==> src/rtl/random_choose_weighted_n_pkg.sv <==
// Shared types and constants for the weighted chooser: FSM states, LFSR polynomial
// and reset value, and the single-step Galois LFSR function.
package rc_pkg;

  typedef enum logic [2:0] {
    IDLE   = 3'd0,
    ACCUM  = 3'd1,
    DRAW   = 3'd2,
    SEARCH = 3'd3,
    DONE   = 3'd4
  } rc_state_e;

  localparam logic [31:0] RC_LFSR_POLY  = 32'h8020_0003;
  localparam logic [31:0] RC_LFSR_RESET = 32'h0000_0001;

  // Right-shifting Galois step: the bit shifted out selects the feedback taps.
  function automatic logic [31:0] rc_lfsr_step(input logic [31:0] v);
    return v[0] ? ((v >> 1) ^ RC_LFSR_POLY) : (v >> 1);
  endfunction

endpackage

==> src/rtl/random_choose_weighted_n_if.sv <==
// Control/result bundle of the weighted chooser. Optional in_mask exists only when
// RC_ITEM_MASK_EN is defined.
interface random_choose_weighted_n_if #(
  parameter int NUM_ITEMS = 4,
  parameter int WIDTH     = 32
);
  import rc_pkg::*;

  localparam int IDXW = $clog2(NUM_ITEMS);

  // Handshake: in_start is a request that is taken only on an enabled edge while
  // out_busy is low; out_busy is the inverse of ready. out_valid marks the result
  // cycle (out_index/out_error valid), lasts one enabled cycle and stays high while
  // stalled. out_index/out_error then hold until the next result.
  logic                       in_enable;
  logic                       in_seed_load;
  logic [31:0]                in_seed;
  logic                       in_start;
  logic [NUM_ITEMS*WIDTH-1:0] in_weights;
`ifdef RC_ITEM_MASK_EN
  logic [NUM_ITEMS-1:0]       in_mask;
`endif
  logic                       out_busy;
  logic                       out_valid;
  logic [IDXW-1:0]            out_index;
  logic                       out_error;
  rc_state_e                  dbg_state;

  modport master (
`ifdef RC_ITEM_MASK_EN
    output in_mask,
`endif
    output in_enable, in_seed_load, in_seed, in_start, in_weights,
    input  out_busy, out_valid, out_index, out_error, dbg_state
  );

  modport slave (
`ifdef RC_ITEM_MASK_EN
    input  in_mask,
`endif
    input  in_enable, in_seed_load, in_seed, in_start, in_weights,
    output out_busy, out_valid, out_index, out_error, dbg_state
  );

endinterface

==> src/rtl/random_choose_weighted_n_lfsr.sv <==
// 32-bit Galois LFSR with seed load (priority over stepping, ignores enable),
// enable-gated stepping and zero-seed substitution.
module rc_lfsr32
  import rc_pkg::*;
(
  input  logic        clk_i,
  input  logic        rst_i,
  input  logic        en_i,
  input  logic        seed_load_i,
  input  logic [31:0] seed_i,
  output logic [31:0] lfsr_o
);

  logic [31:0] lfsr_q;
  logic [31:0] lfsr_d;

  // An all-zero state would lock the LFSR, so a zero seed becomes 1.
  always_comb begin
    lfsr_d = lfsr_q;
    if (seed_load_i) begin
      lfsr_d = (seed_i == 32'd0) ? 32'd1 : seed_i;
    end else if (en_i) begin
      lfsr_d = rc_lfsr_step(lfsr_q);
    end
  end

  always_ff @(posedge clk_i or posedge rst_i) begin
    if (rst_i) begin
      lfsr_q <= RC_LFSR_RESET;
    end else begin
      lfsr_q <= lfsr_d;
    end
  end

  assign lfsr_o = lfsr_q;

endmodule

==> src/rtl/random_choose_weighted_n.sv <==
// Weighted random chooser: P(item i) = w[i]/sum(w). Optional per-item mask when
// RC_ITEM_MASK_EN is defined.
module random_choose_weighted_n
  import rc_pkg::*;
#(
  parameter int NUM_ITEMS = 4,
  parameter int WIDTH     = 32
) (
  input  logic                       in_clock,
  input  logic                       in_reset,
  random_choose_weighted_n_if.slave  bus
);

  localparam int IDXW  = $clog2(NUM_ITEMS);
  localparam int SUMW  = WIDTH + $clog2(NUM_ITEMS);
  localparam int PRODW = WIDTH + SUMW;
  localparam logic [IDXW-1:0] LAST_ITEM = IDXW'(NUM_ITEMS - 1);

  rc_state_e        state_q, state_d;
  logic [WIDTH-1:0] w_q   [NUM_ITEMS];
  logic [WIDTH-1:0] w_d   [NUM_ITEMS];
  logic [SUMW-1:0]  cum_q [NUM_ITEMS];
  logic [SUMW-1:0]  cum_d [NUM_ITEMS];
  logic [SUMW-1:0]  acc_q, acc_d;
  logic [SUMW-1:0]  target_q, target_d;
  logic [IDXW-1:0]  item_q, item_d;
  logic [IDXW-1:0]  index_q, index_d;
  logic             zero_q, zero_d;
  logic             error_q, error_d;

  logic [31:0]      lfsr;
  logic [WIDTH-1:0] add_w;
  logic [SUMW-1:0]  acc_sum;
  logic [PRODW-1:0] product;
  logic [PRODW-1:0] scaled;

  rc_lfsr32 u_lfsr (
    .clk_i       (in_clock),
    .rst_i       (in_reset),
    .en_i        (bus.in_enable),
    .seed_load_i (bus.in_seed_load),
    .seed_i      (bus.in_seed),
    .lfsr_o      (lfsr)
  );

`ifdef RC_ITEM_MASK_EN
  logic [NUM_ITEMS-1:0] mask_q, mask_d;

  always_comb begin
    add_w = w_q[item_q];
    if (!mask_q[item_q]) add_w = '0;
  end
`else
  always_comb begin
    add_w = w_q[item_q];
  end
`endif

  // Full-width product so (r * total) >> WIDTH is exact and always below total.
  always_comb begin
    acc_sum = acc_q + {{(SUMW-WIDTH){1'b0}}, add_w};
    product = {{SUMW{1'b0}}, lfsr[WIDTH-1:0]} * {{WIDTH{1'b0}}, acc_q};
    scaled  = product >> WIDTH;
  end

  always_comb begin
    state_d  = state_q;
    w_d      = w_q;
    cum_d    = cum_q;
    acc_d    = acc_q;
    target_d = target_q;
    item_d   = item_q;
    index_d  = index_q;
    zero_d   = zero_q;
    error_d  = error_q;
`ifdef RC_ITEM_MASK_EN
    mask_d   = mask_q;
`endif
    if (bus.in_enable) begin
      case (state_q)
        IDLE: begin
          if (bus.in_start) begin
            for (int i = 0; i < NUM_ITEMS; i++) begin
              w_d[i] = bus.in_weights[i*WIDTH +: WIDTH];
            end
`ifdef RC_ITEM_MASK_EN
            mask_d = bus.in_mask;
`endif
            acc_d   = '0;
            item_d  = '0;
            state_d = ACCUM;
          end
        end
        ACCUM: begin
          acc_d         = acc_sum;
          cum_d[item_q] = acc_sum;
          if (item_q == LAST_ITEM) begin
            item_d  = '0;
            state_d = DRAW;
          end else begin
            item_d = item_q + IDXW'(1);
          end
        end
        DRAW: begin
          zero_d   = (acc_q == '0);
          target_d = scaled[SUMW-1:0];
          item_d   = '0;
          state_d  = SEARCH;
        end
        // Zero-total draws finish in the first search cycle, like a k=0 hit.
        SEARCH: begin
          if (zero_q) begin
            index_d = '0;
            error_d = 1'b1;
            state_d = DONE;
          end else if ((target_q < cum_q[item_q]) || (item_q == LAST_ITEM)) begin
            index_d = item_q;
            error_d = 1'b0;
            state_d = DONE;
          end else begin
            item_d = item_q + IDXW'(1);
          end
        end
        DONE: begin
          state_d = IDLE;
        end
        default: begin
          state_d = IDLE;
        end
      endcase
    end
  end

  always_ff @(posedge in_clock or posedge in_reset) begin
    if (in_reset) begin
      state_q  <= IDLE;
      acc_q    <= '0;
      target_q <= '0;
      item_q   <= '0;
      index_q  <= '0;
      zero_q   <= 1'b0;
      error_q  <= 1'b0;
      for (int i = 0; i < NUM_ITEMS; i++) begin
        w_q[i]   <= '0;
        cum_q[i] <= '0;
      end
`ifdef RC_ITEM_MASK_EN
      mask_q   <= '0;
`endif
    end else begin
      state_q  <= state_d;
      acc_q    <= acc_d;
      target_q <= target_d;
      item_q   <= item_d;
      index_q  <= index_d;
      zero_q   <= zero_d;
      error_q  <= error_d;
      for (int i = 0; i < NUM_ITEMS; i++) begin
        w_q[i]   <= w_d[i];
        cum_q[i] <= cum_d[i];
      end
`ifdef RC_ITEM_MASK_EN
      mask_q   <= mask_d;
`endif
    end
  end

  assign bus.out_busy  = (state_q != IDLE);
  assign bus.out_valid = (state_q == DONE);
  assign bus.out_index = index_q;
  assign bus.out_error = error_q;
  assign bus.dbg_state = state_q;

endmodule

==> src/flat_wrapper.sv <==
// flat-port wrapper written by rule: the top's interface ports become plain ports
module random_choose_weighted_n_flat import rc_pkg::*;
#(
  parameter int NUM_ITEMS = 4,
  parameter int WIDTH     = 32
)
  (in_clock, in_reset, bus_in_enable, bus_in_seed_load, bus_in_seed, bus_in_start, bus_in_weights, bus_out_busy, bus_out_valid, bus_out_index, bus_out_error, bus_dbg_state);
  random_choose_weighted_n_if #(.NUM_ITEMS(NUM_ITEMS), .WIDTH(WIDTH)) bus_i ();
  input  logic in_clock;
  input  logic in_reset;
  input wire logic [$bits(bus_i.in_enable)-1:0] bus_in_enable;
  input wire logic [$bits(bus_i.in_seed_load)-1:0] bus_in_seed_load;
  input wire logic [$bits(bus_i.in_seed)-1:0] bus_in_seed;
  input wire logic [$bits(bus_i.in_start)-1:0] bus_in_start;
  input wire logic [$bits(bus_i.in_weights)-1:0] bus_in_weights;
  output wire logic [$bits(bus_i.out_busy)-1:0] bus_out_busy;
  output wire logic [$bits(bus_i.out_valid)-1:0] bus_out_valid;
  output wire logic [$bits(bus_i.out_index)-1:0] bus_out_index;
  output wire logic [$bits(bus_i.out_error)-1:0] bus_out_error;
  output wire logic [$bits(bus_i.dbg_state)-1:0] bus_dbg_state;
  assign bus_i.in_enable = bus_in_enable;
  assign bus_i.in_seed_load = bus_in_seed_load;
  assign bus_i.in_seed = bus_in_seed;
  assign bus_i.in_start = bus_in_start;
  assign bus_i.in_weights = bus_in_weights;
  assign bus_out_busy = bus_i.out_busy;
  assign bus_out_valid = bus_i.out_valid;
  assign bus_out_index = bus_i.out_index;
  assign bus_out_error = bus_i.out_error;
  assign bus_dbg_state = bus_i.dbg_state;
  random_choose_weighted_n #(.NUM_ITEMS(NUM_ITEMS), .WIDTH(WIDTH)) u_core (.in_clock(in_clock), .in_reset(in_reset), .bus(bus_i));
endmodule
==> config.mk <==
export PLATFORM = asap7
export DESIGN_NAME = random_choose_weighted_n_flat
export DESIGN_NICKNAME = d
export VERILOG_FILES = /design/src/rtl/random_choose_weighted_n_pkg.sv /design/src/rtl/random_choose_weighted_n_if.sv /design/src/rtl/random_choose_weighted_n_lfsr.sv /design/src/rtl/random_choose_weighted_n.sv /design/src/flat_wrapper.sv
export SDC_FILE = /design/constraint.sdc
export NUM_CORES = 2
export LEC_CHECK = 0
export ABC_AREA = 1
export BUFFER_PORTS_ARGS = -buffer_cell BUFx2_ASAP7_75t_R
export CORE_MARGIN = 1
export CORE_UTILIZATION = 30
export CORNER = BC
export CTS_CLUSTER_SIZE = 10
export DETAILED_ROUTE_END_ITERATION = 16
export PLACE_DENSITY = 0.47
export REMOVE_ABC_BUFFERS = 1
export SLEW_MARGIN = 20
export SYNTH_ARGS = -nofsm -noshare
export SYNTH_HDL_FRONTEND = slang
export SYNTH_HIERARCHICAL = 1
export SYNTH_MINIMUM_KEEP_SIZE = 0
export SYNTH_SLANG_ARGS = --single-unit
==> constraint.sdc <==
# times in ps, capacitances in fF
create_clock -name in_clock -period 1000 [get_ports in_clock]
set_clock_uncertainty 5 [all_clocks]
set_input_delay 200 -clock in_clock [delete_from_list [all_inputs] [get_ports in_clock]]
set_output_delay 200 -clock in_clock [all_outputs]
set_load 5 [all_outputs]
# Word level (Yosys, flattened, before mapping)
# Cells that the tools add are included.
# Widths: inputs -> output; s select.
# classes
magnitude_cmp,3
reduce_logical,17
eq_ne,10
div,0
add_sub_neg,2
n_shift,0
n_mux,29
multipliers,1
bitwise,2
# ops
cell,n
$mux 32,6
$bwmux 136,1
$mux 34,4
$bmux 34 s2,1
$demux 34 s2,1
$pmux 34 s2,1
$mul 32x34->66,1
$bmux 32 s2,1
$add 34x32->34,1
$logic_not 34->1,1
$lt 34x34->1,1
$logic_not 32->1,1
$mux 2,6
$mux 3,4
$pmux 3 s4,1
$reduce_and 3->1,3
$pmux 2 s4,1
$eq 3x2->1 const B,2
$ne 2x2->1 const B,3
$reduce_bool 2->1,3
$reduce_and 5->1,1
$not 3->4,1
$reduce_and 2->1,2
$reduce_and 4->1,1
15 further kinds,16
# totals
ff_bits,373
latchBits,0
mem_bits_rw,0
elab_cells,80
mem_count,0
inputBits,165
mem_bits_ro,0

# Logic depth before layout (Yosys ltp)
# depth
ltp_word,9
mapped_depth,34
ltp_nobuf,31

# Modules after synthesis
# Netlist, hierarchy kept.
# by_module_without_submodules
module,area_per_inst_um2,cells_each,instances
random_choose_weighted_n,770.159,7075,1
rc_lfsr32,25.573,178,1

# Worst setup path after synthesis
# OpenSTA, ideal clock, no wires.
# synth_path
kind,reg2reg
start,"register u_core.u_lfsr.lfsr_q[11], in the netlist u_core/u_lfsr/lfsr_o[11]"
end,register u_core.target_q[25]
path_buffers,3
required_time_ps,979.9
slack_ps,276.9
arrival_time_ps,703.0
path_stages_with_launch,34
path_cell_list,DFFASRHQNx1 > INVx1 > BUFx2 > INVx1 > BUFx2 > BUFx2 > NOR2x1 > FAx1 > INVx1 > FAx1 > INVx1 > FAx1 > INVx1 > FAx1 > INVx1 > FAx1 > INVx1 > FAx1 > INVx1 > FAx1 > INVx1 > FAx1 > XOR2x2 > AND2x2 > AO21x1 > AO21x1 > AND3x1 > INVx1 > OAI21x1 > AND2x4 > NOR2x2 > OAI21x1 > XNOR2x2 > AOI21x1
# synth_between
elab_chain_len,1
# synth_rtl
element,line_no,rtl
from (decl),random_choose_weighted_n_lfsr.sv:14,logic [31:0] lfsr_q;
from (signal assigned),random_choose_weighted_n_lfsr.sv:31,lfsr_q <= lfsr_d;
$mul 32x34->66,random_choose_weighted_n.sv:62,"product = {{SUMW{1'b0}}, lfsr[WIDTH-1:0]} * {{WIDTH{1'b0}}, acc_q};"
to (signal assigned),random_choose_weighted_n.sv:153,target_q <= target_d;
to (decl),random_choose_weighted_n.sv:25,"logic [SUMW-1:0] target_q, target_d;"
# No other way between the ends.
# A chain may end at the register's enable or synchronous reset.

# Worst setup path in the final report
# layout_path
start,"register u_core.u_lfsr.lfsr_q[26], in the netlist u_core/u_lfsr/lfsr_o[26]"
end,register u_core.target_q[25]
# Same word-level chain as after synthesis.

==> results.md <==
- Non-Filler Instances: roughly 8200
- H-tree depth: 2
- Die area: around 2900 µm²
- Slew margin rel.: between 20% and 30%
- Post_cts resized: 0
- WHS Path Cells: 1
- Most used cell along the critical path: INVx1
- Cell taking the most area after synthesis: FAx1
- Mapped cell area: 796 µm²
- IO Pins: 173
- Hold Path Class: flip-flop to flip-flop
- Worst-path fanout max: 16
- Area contributors post-synth: FAx1 (24%), DFFASRHQNx1 (18%), NOR2x1 (14%), INVx1 (12%), XOR2x2 (4.8%)
- YS warnings: 34
- Hold endpoint: u_core/cum_q[28]
- Initial drt markers: ~1300
- Worst path required time: between 1000 and 1500 ps
- Ys flop type: DFFASRHQNx1
- Post-synthesis cell type count: between 40 and 50
- Synth top cells by count: INVx1 (2222), NOR2x1 (1304), FAx1 (946), AO21x1 (413), DFFASRHQNx1 (373)
- GRT Total Usage: 9.65%
- Total negative setup slack: 0 ps
- Period utilization: between 80% and 90%
- Die extent in y: 53.5 µm
- Area Overhead vs Synth: 6.59%
- Cts bufs inserted: between 40 and 50
- RR Startpoint: u_core/u_lfsr/lfsr_o[26]
- Maxcap violations: 0
- Grt ovf: 0
- Routed Antenna Nets: 0
- Initial DRT Pass Iterations: 4
- RSZ-0062 raised after global routing: no
- Wirelength per Cell: around 2.8 µm
- Sequential area share after synthesis: approximately 18%
- # DRC: 0
- Critical hold path startpoint: u_core/cum_q[28]
- Core area: 2640 µm²
- Finished Core Util: 32.1%
- CP max stage cell: INVx1
- CP arrival: between 800 and 900 ps
- CP startpoint kind: flip-flop
- Placer Congestion: ~0.6
- Count leader, synth: INVx1
- DP Worst Slack: roughly 160 ps
- Setup Fix Bufs, Post-CTS: 0
- Cells after synthesis: between 7000 and 8000
- CTS tree: built
- Nets: a little under 9000
- Diode count: 0
- Chip width: approximately 54 µm
- Drt via density: about 7
- Number of clock sinks seen by CTS: 373
- Final setup fails: 0
- Vias: 56977
- Worst Path Class, Setup: flip-flop to flip-flop
- Final setup margin: ~170 ps
- Post-cts hold buffer count: 0
- Placed cells: 8146
- Initial Util: a little under a third
- Setup crit start: u_core/u_lfsr/lfsr_o[26]
- Worst-Skew Late Latency: a little over 70 ps
- R2r worst-path depth: 31
- Clk Tree Root Cell: BUFx16f
- Fill cell count: around 13000
- Reg2reg setup slack: approximately 170 ps
- Worst Tran Pin Value: between 200 and 250 ps
- Post-synth top area share: 24.3%
- Vias in the first global route: around 53000
- Row count: 190
- Reg2reg end: u_core/target_q[25]
- Crit path capture type: flip-flop
- Fraction of registers with async set/reset: 100%
- Min Tclk post-route: between 800 and 900 ps
- Worst-path clk slew: around 9.3 ps
- Longest Clk Path Bufs: 3
- Status: finished, final reports clean
- Hpwl dp: between 15000 and 20000 µm
- Avg Inst Size Synth: 0.110 µm²
- Max-slew violation count: 0
- Largest net degree at the start of global routing: roughly 110
- Share of cells above drive strength 1: between 10% and 20%
- Max incr delay on CP: between 70 and 80 ps
- Max Fclk: roughly 1.2 GHz
- PortBufs: around 170
- Hold Vio Cnt, Final: 0
- Final wirelength: ~23000 µm
- First-pass GRT wire length: about 34000 µm
- Register bit total from synthesis: 373
## per-layer routing
metal,GRT usage (%),routed length [µm]
M2,23.4,8800
M4,2.94,2410
M3,19.6,11200
M5,1.04,386
M6,0.0388,27
M7,0.0597,16
## final cells by class
| cell class | instances | area (µm²) | area share, % |
|---|---|---|---|
| inverter | 2236 | 98.2 | 11.6 |
| clock buffer | 43 | 18.2 | 2.15 |
| tap | 572 | 16.7 | 1.97 |
| tie | 373 | 16.3 | 1.92 |
| clock inverter | 4 | 1.12 | 0.132 |
| sequential | 373 | 141 | 16.7 |
| timing repair buffer | 309 | 26.6 | 3.13 |
| multi-input combinational | 4285 | 530 | 62.5 |
## critical path, delay by kind of cell (launching register included)
kind,cells,cell delay (ps)
fa+ha+maj,8,297
buf+inv,12,261
simple gates,6,96
xor+xnor,2,61
flops,1,38
compound gates,3,37
## per-stage QoR
stage / hold WS, ps / cell area, µm²
after global routing: 34.0 / 848
final: 33.3 / 848
after floorplan: 31.6 / 785
after detailed placement: 33.2 / 828
after global placement: 33.0 / 828
after CTS: 33.5 / 848
## registers in the layout, indices dropped and copies added, names as in the netlist
signal                count
u_core/bus.out_index      2
u_core/cum_q            136
u_core/zero_q             1
u_core/bus.dbg_state      3
u_core/bus.out_error      1
u_core/item_q             2
u_core/u_lfsr/lfsr_o     32
u_core/w_q              128
u_core/target_q          34
u_core/acc_q             34
## logic make-up (layout without fill, tap and decap cells)
family,Yosys count,in the layout,synth area share [%]
AO/OA/AOI/OAI,937,937,12.8
buffers and inverters,2593,2592,15.7
other,2,373,0.0110
flip-flops,373,373,17.8
XOR/XNOR,295,295,5.96
AND/OR/NAND/NOR,2101,2101,23.4
adder cells (fa/ha/maj),952,952,24.4
## layout by cell type (no fill, tap or decap), types with 57 or more instances in the layout
cell type,netlist,final
OA21x2,57,57
INVx1,2222,2221
AO21x1,413,413
DFFASRHQNx1,373,373
NOR2x1,1304,1304
AO221x1,58,58
BUFx2,346,172
AOI21x1,103,103
FAx1,946,946
OAI21x1,109,109
AO22x1,87,87
NAND2x1,227,226
TIEHIx1,2,373
AND3x1,221,219
XOR2x2,240,240
BUFx3,5,108
AND2x2,271,271
## worst max-delay path by stage
stage	slack [ps]	cells past startpoint	to
floorplan	142	1	u_core/acc_q[0]
global placement	153	29	u_core/target_q[10]
detailed placement	158	29	u_core/target_q[20]
CTS	157	29	u_core/target_q[20]
global route	116	29	u_core/target_q[10]
finish	170	31	u_core/target_q[25]
Power is left out: the tool's default activity adds up to more than one toggle a clock period on the data nets, which glitch-free logic cannot reach.
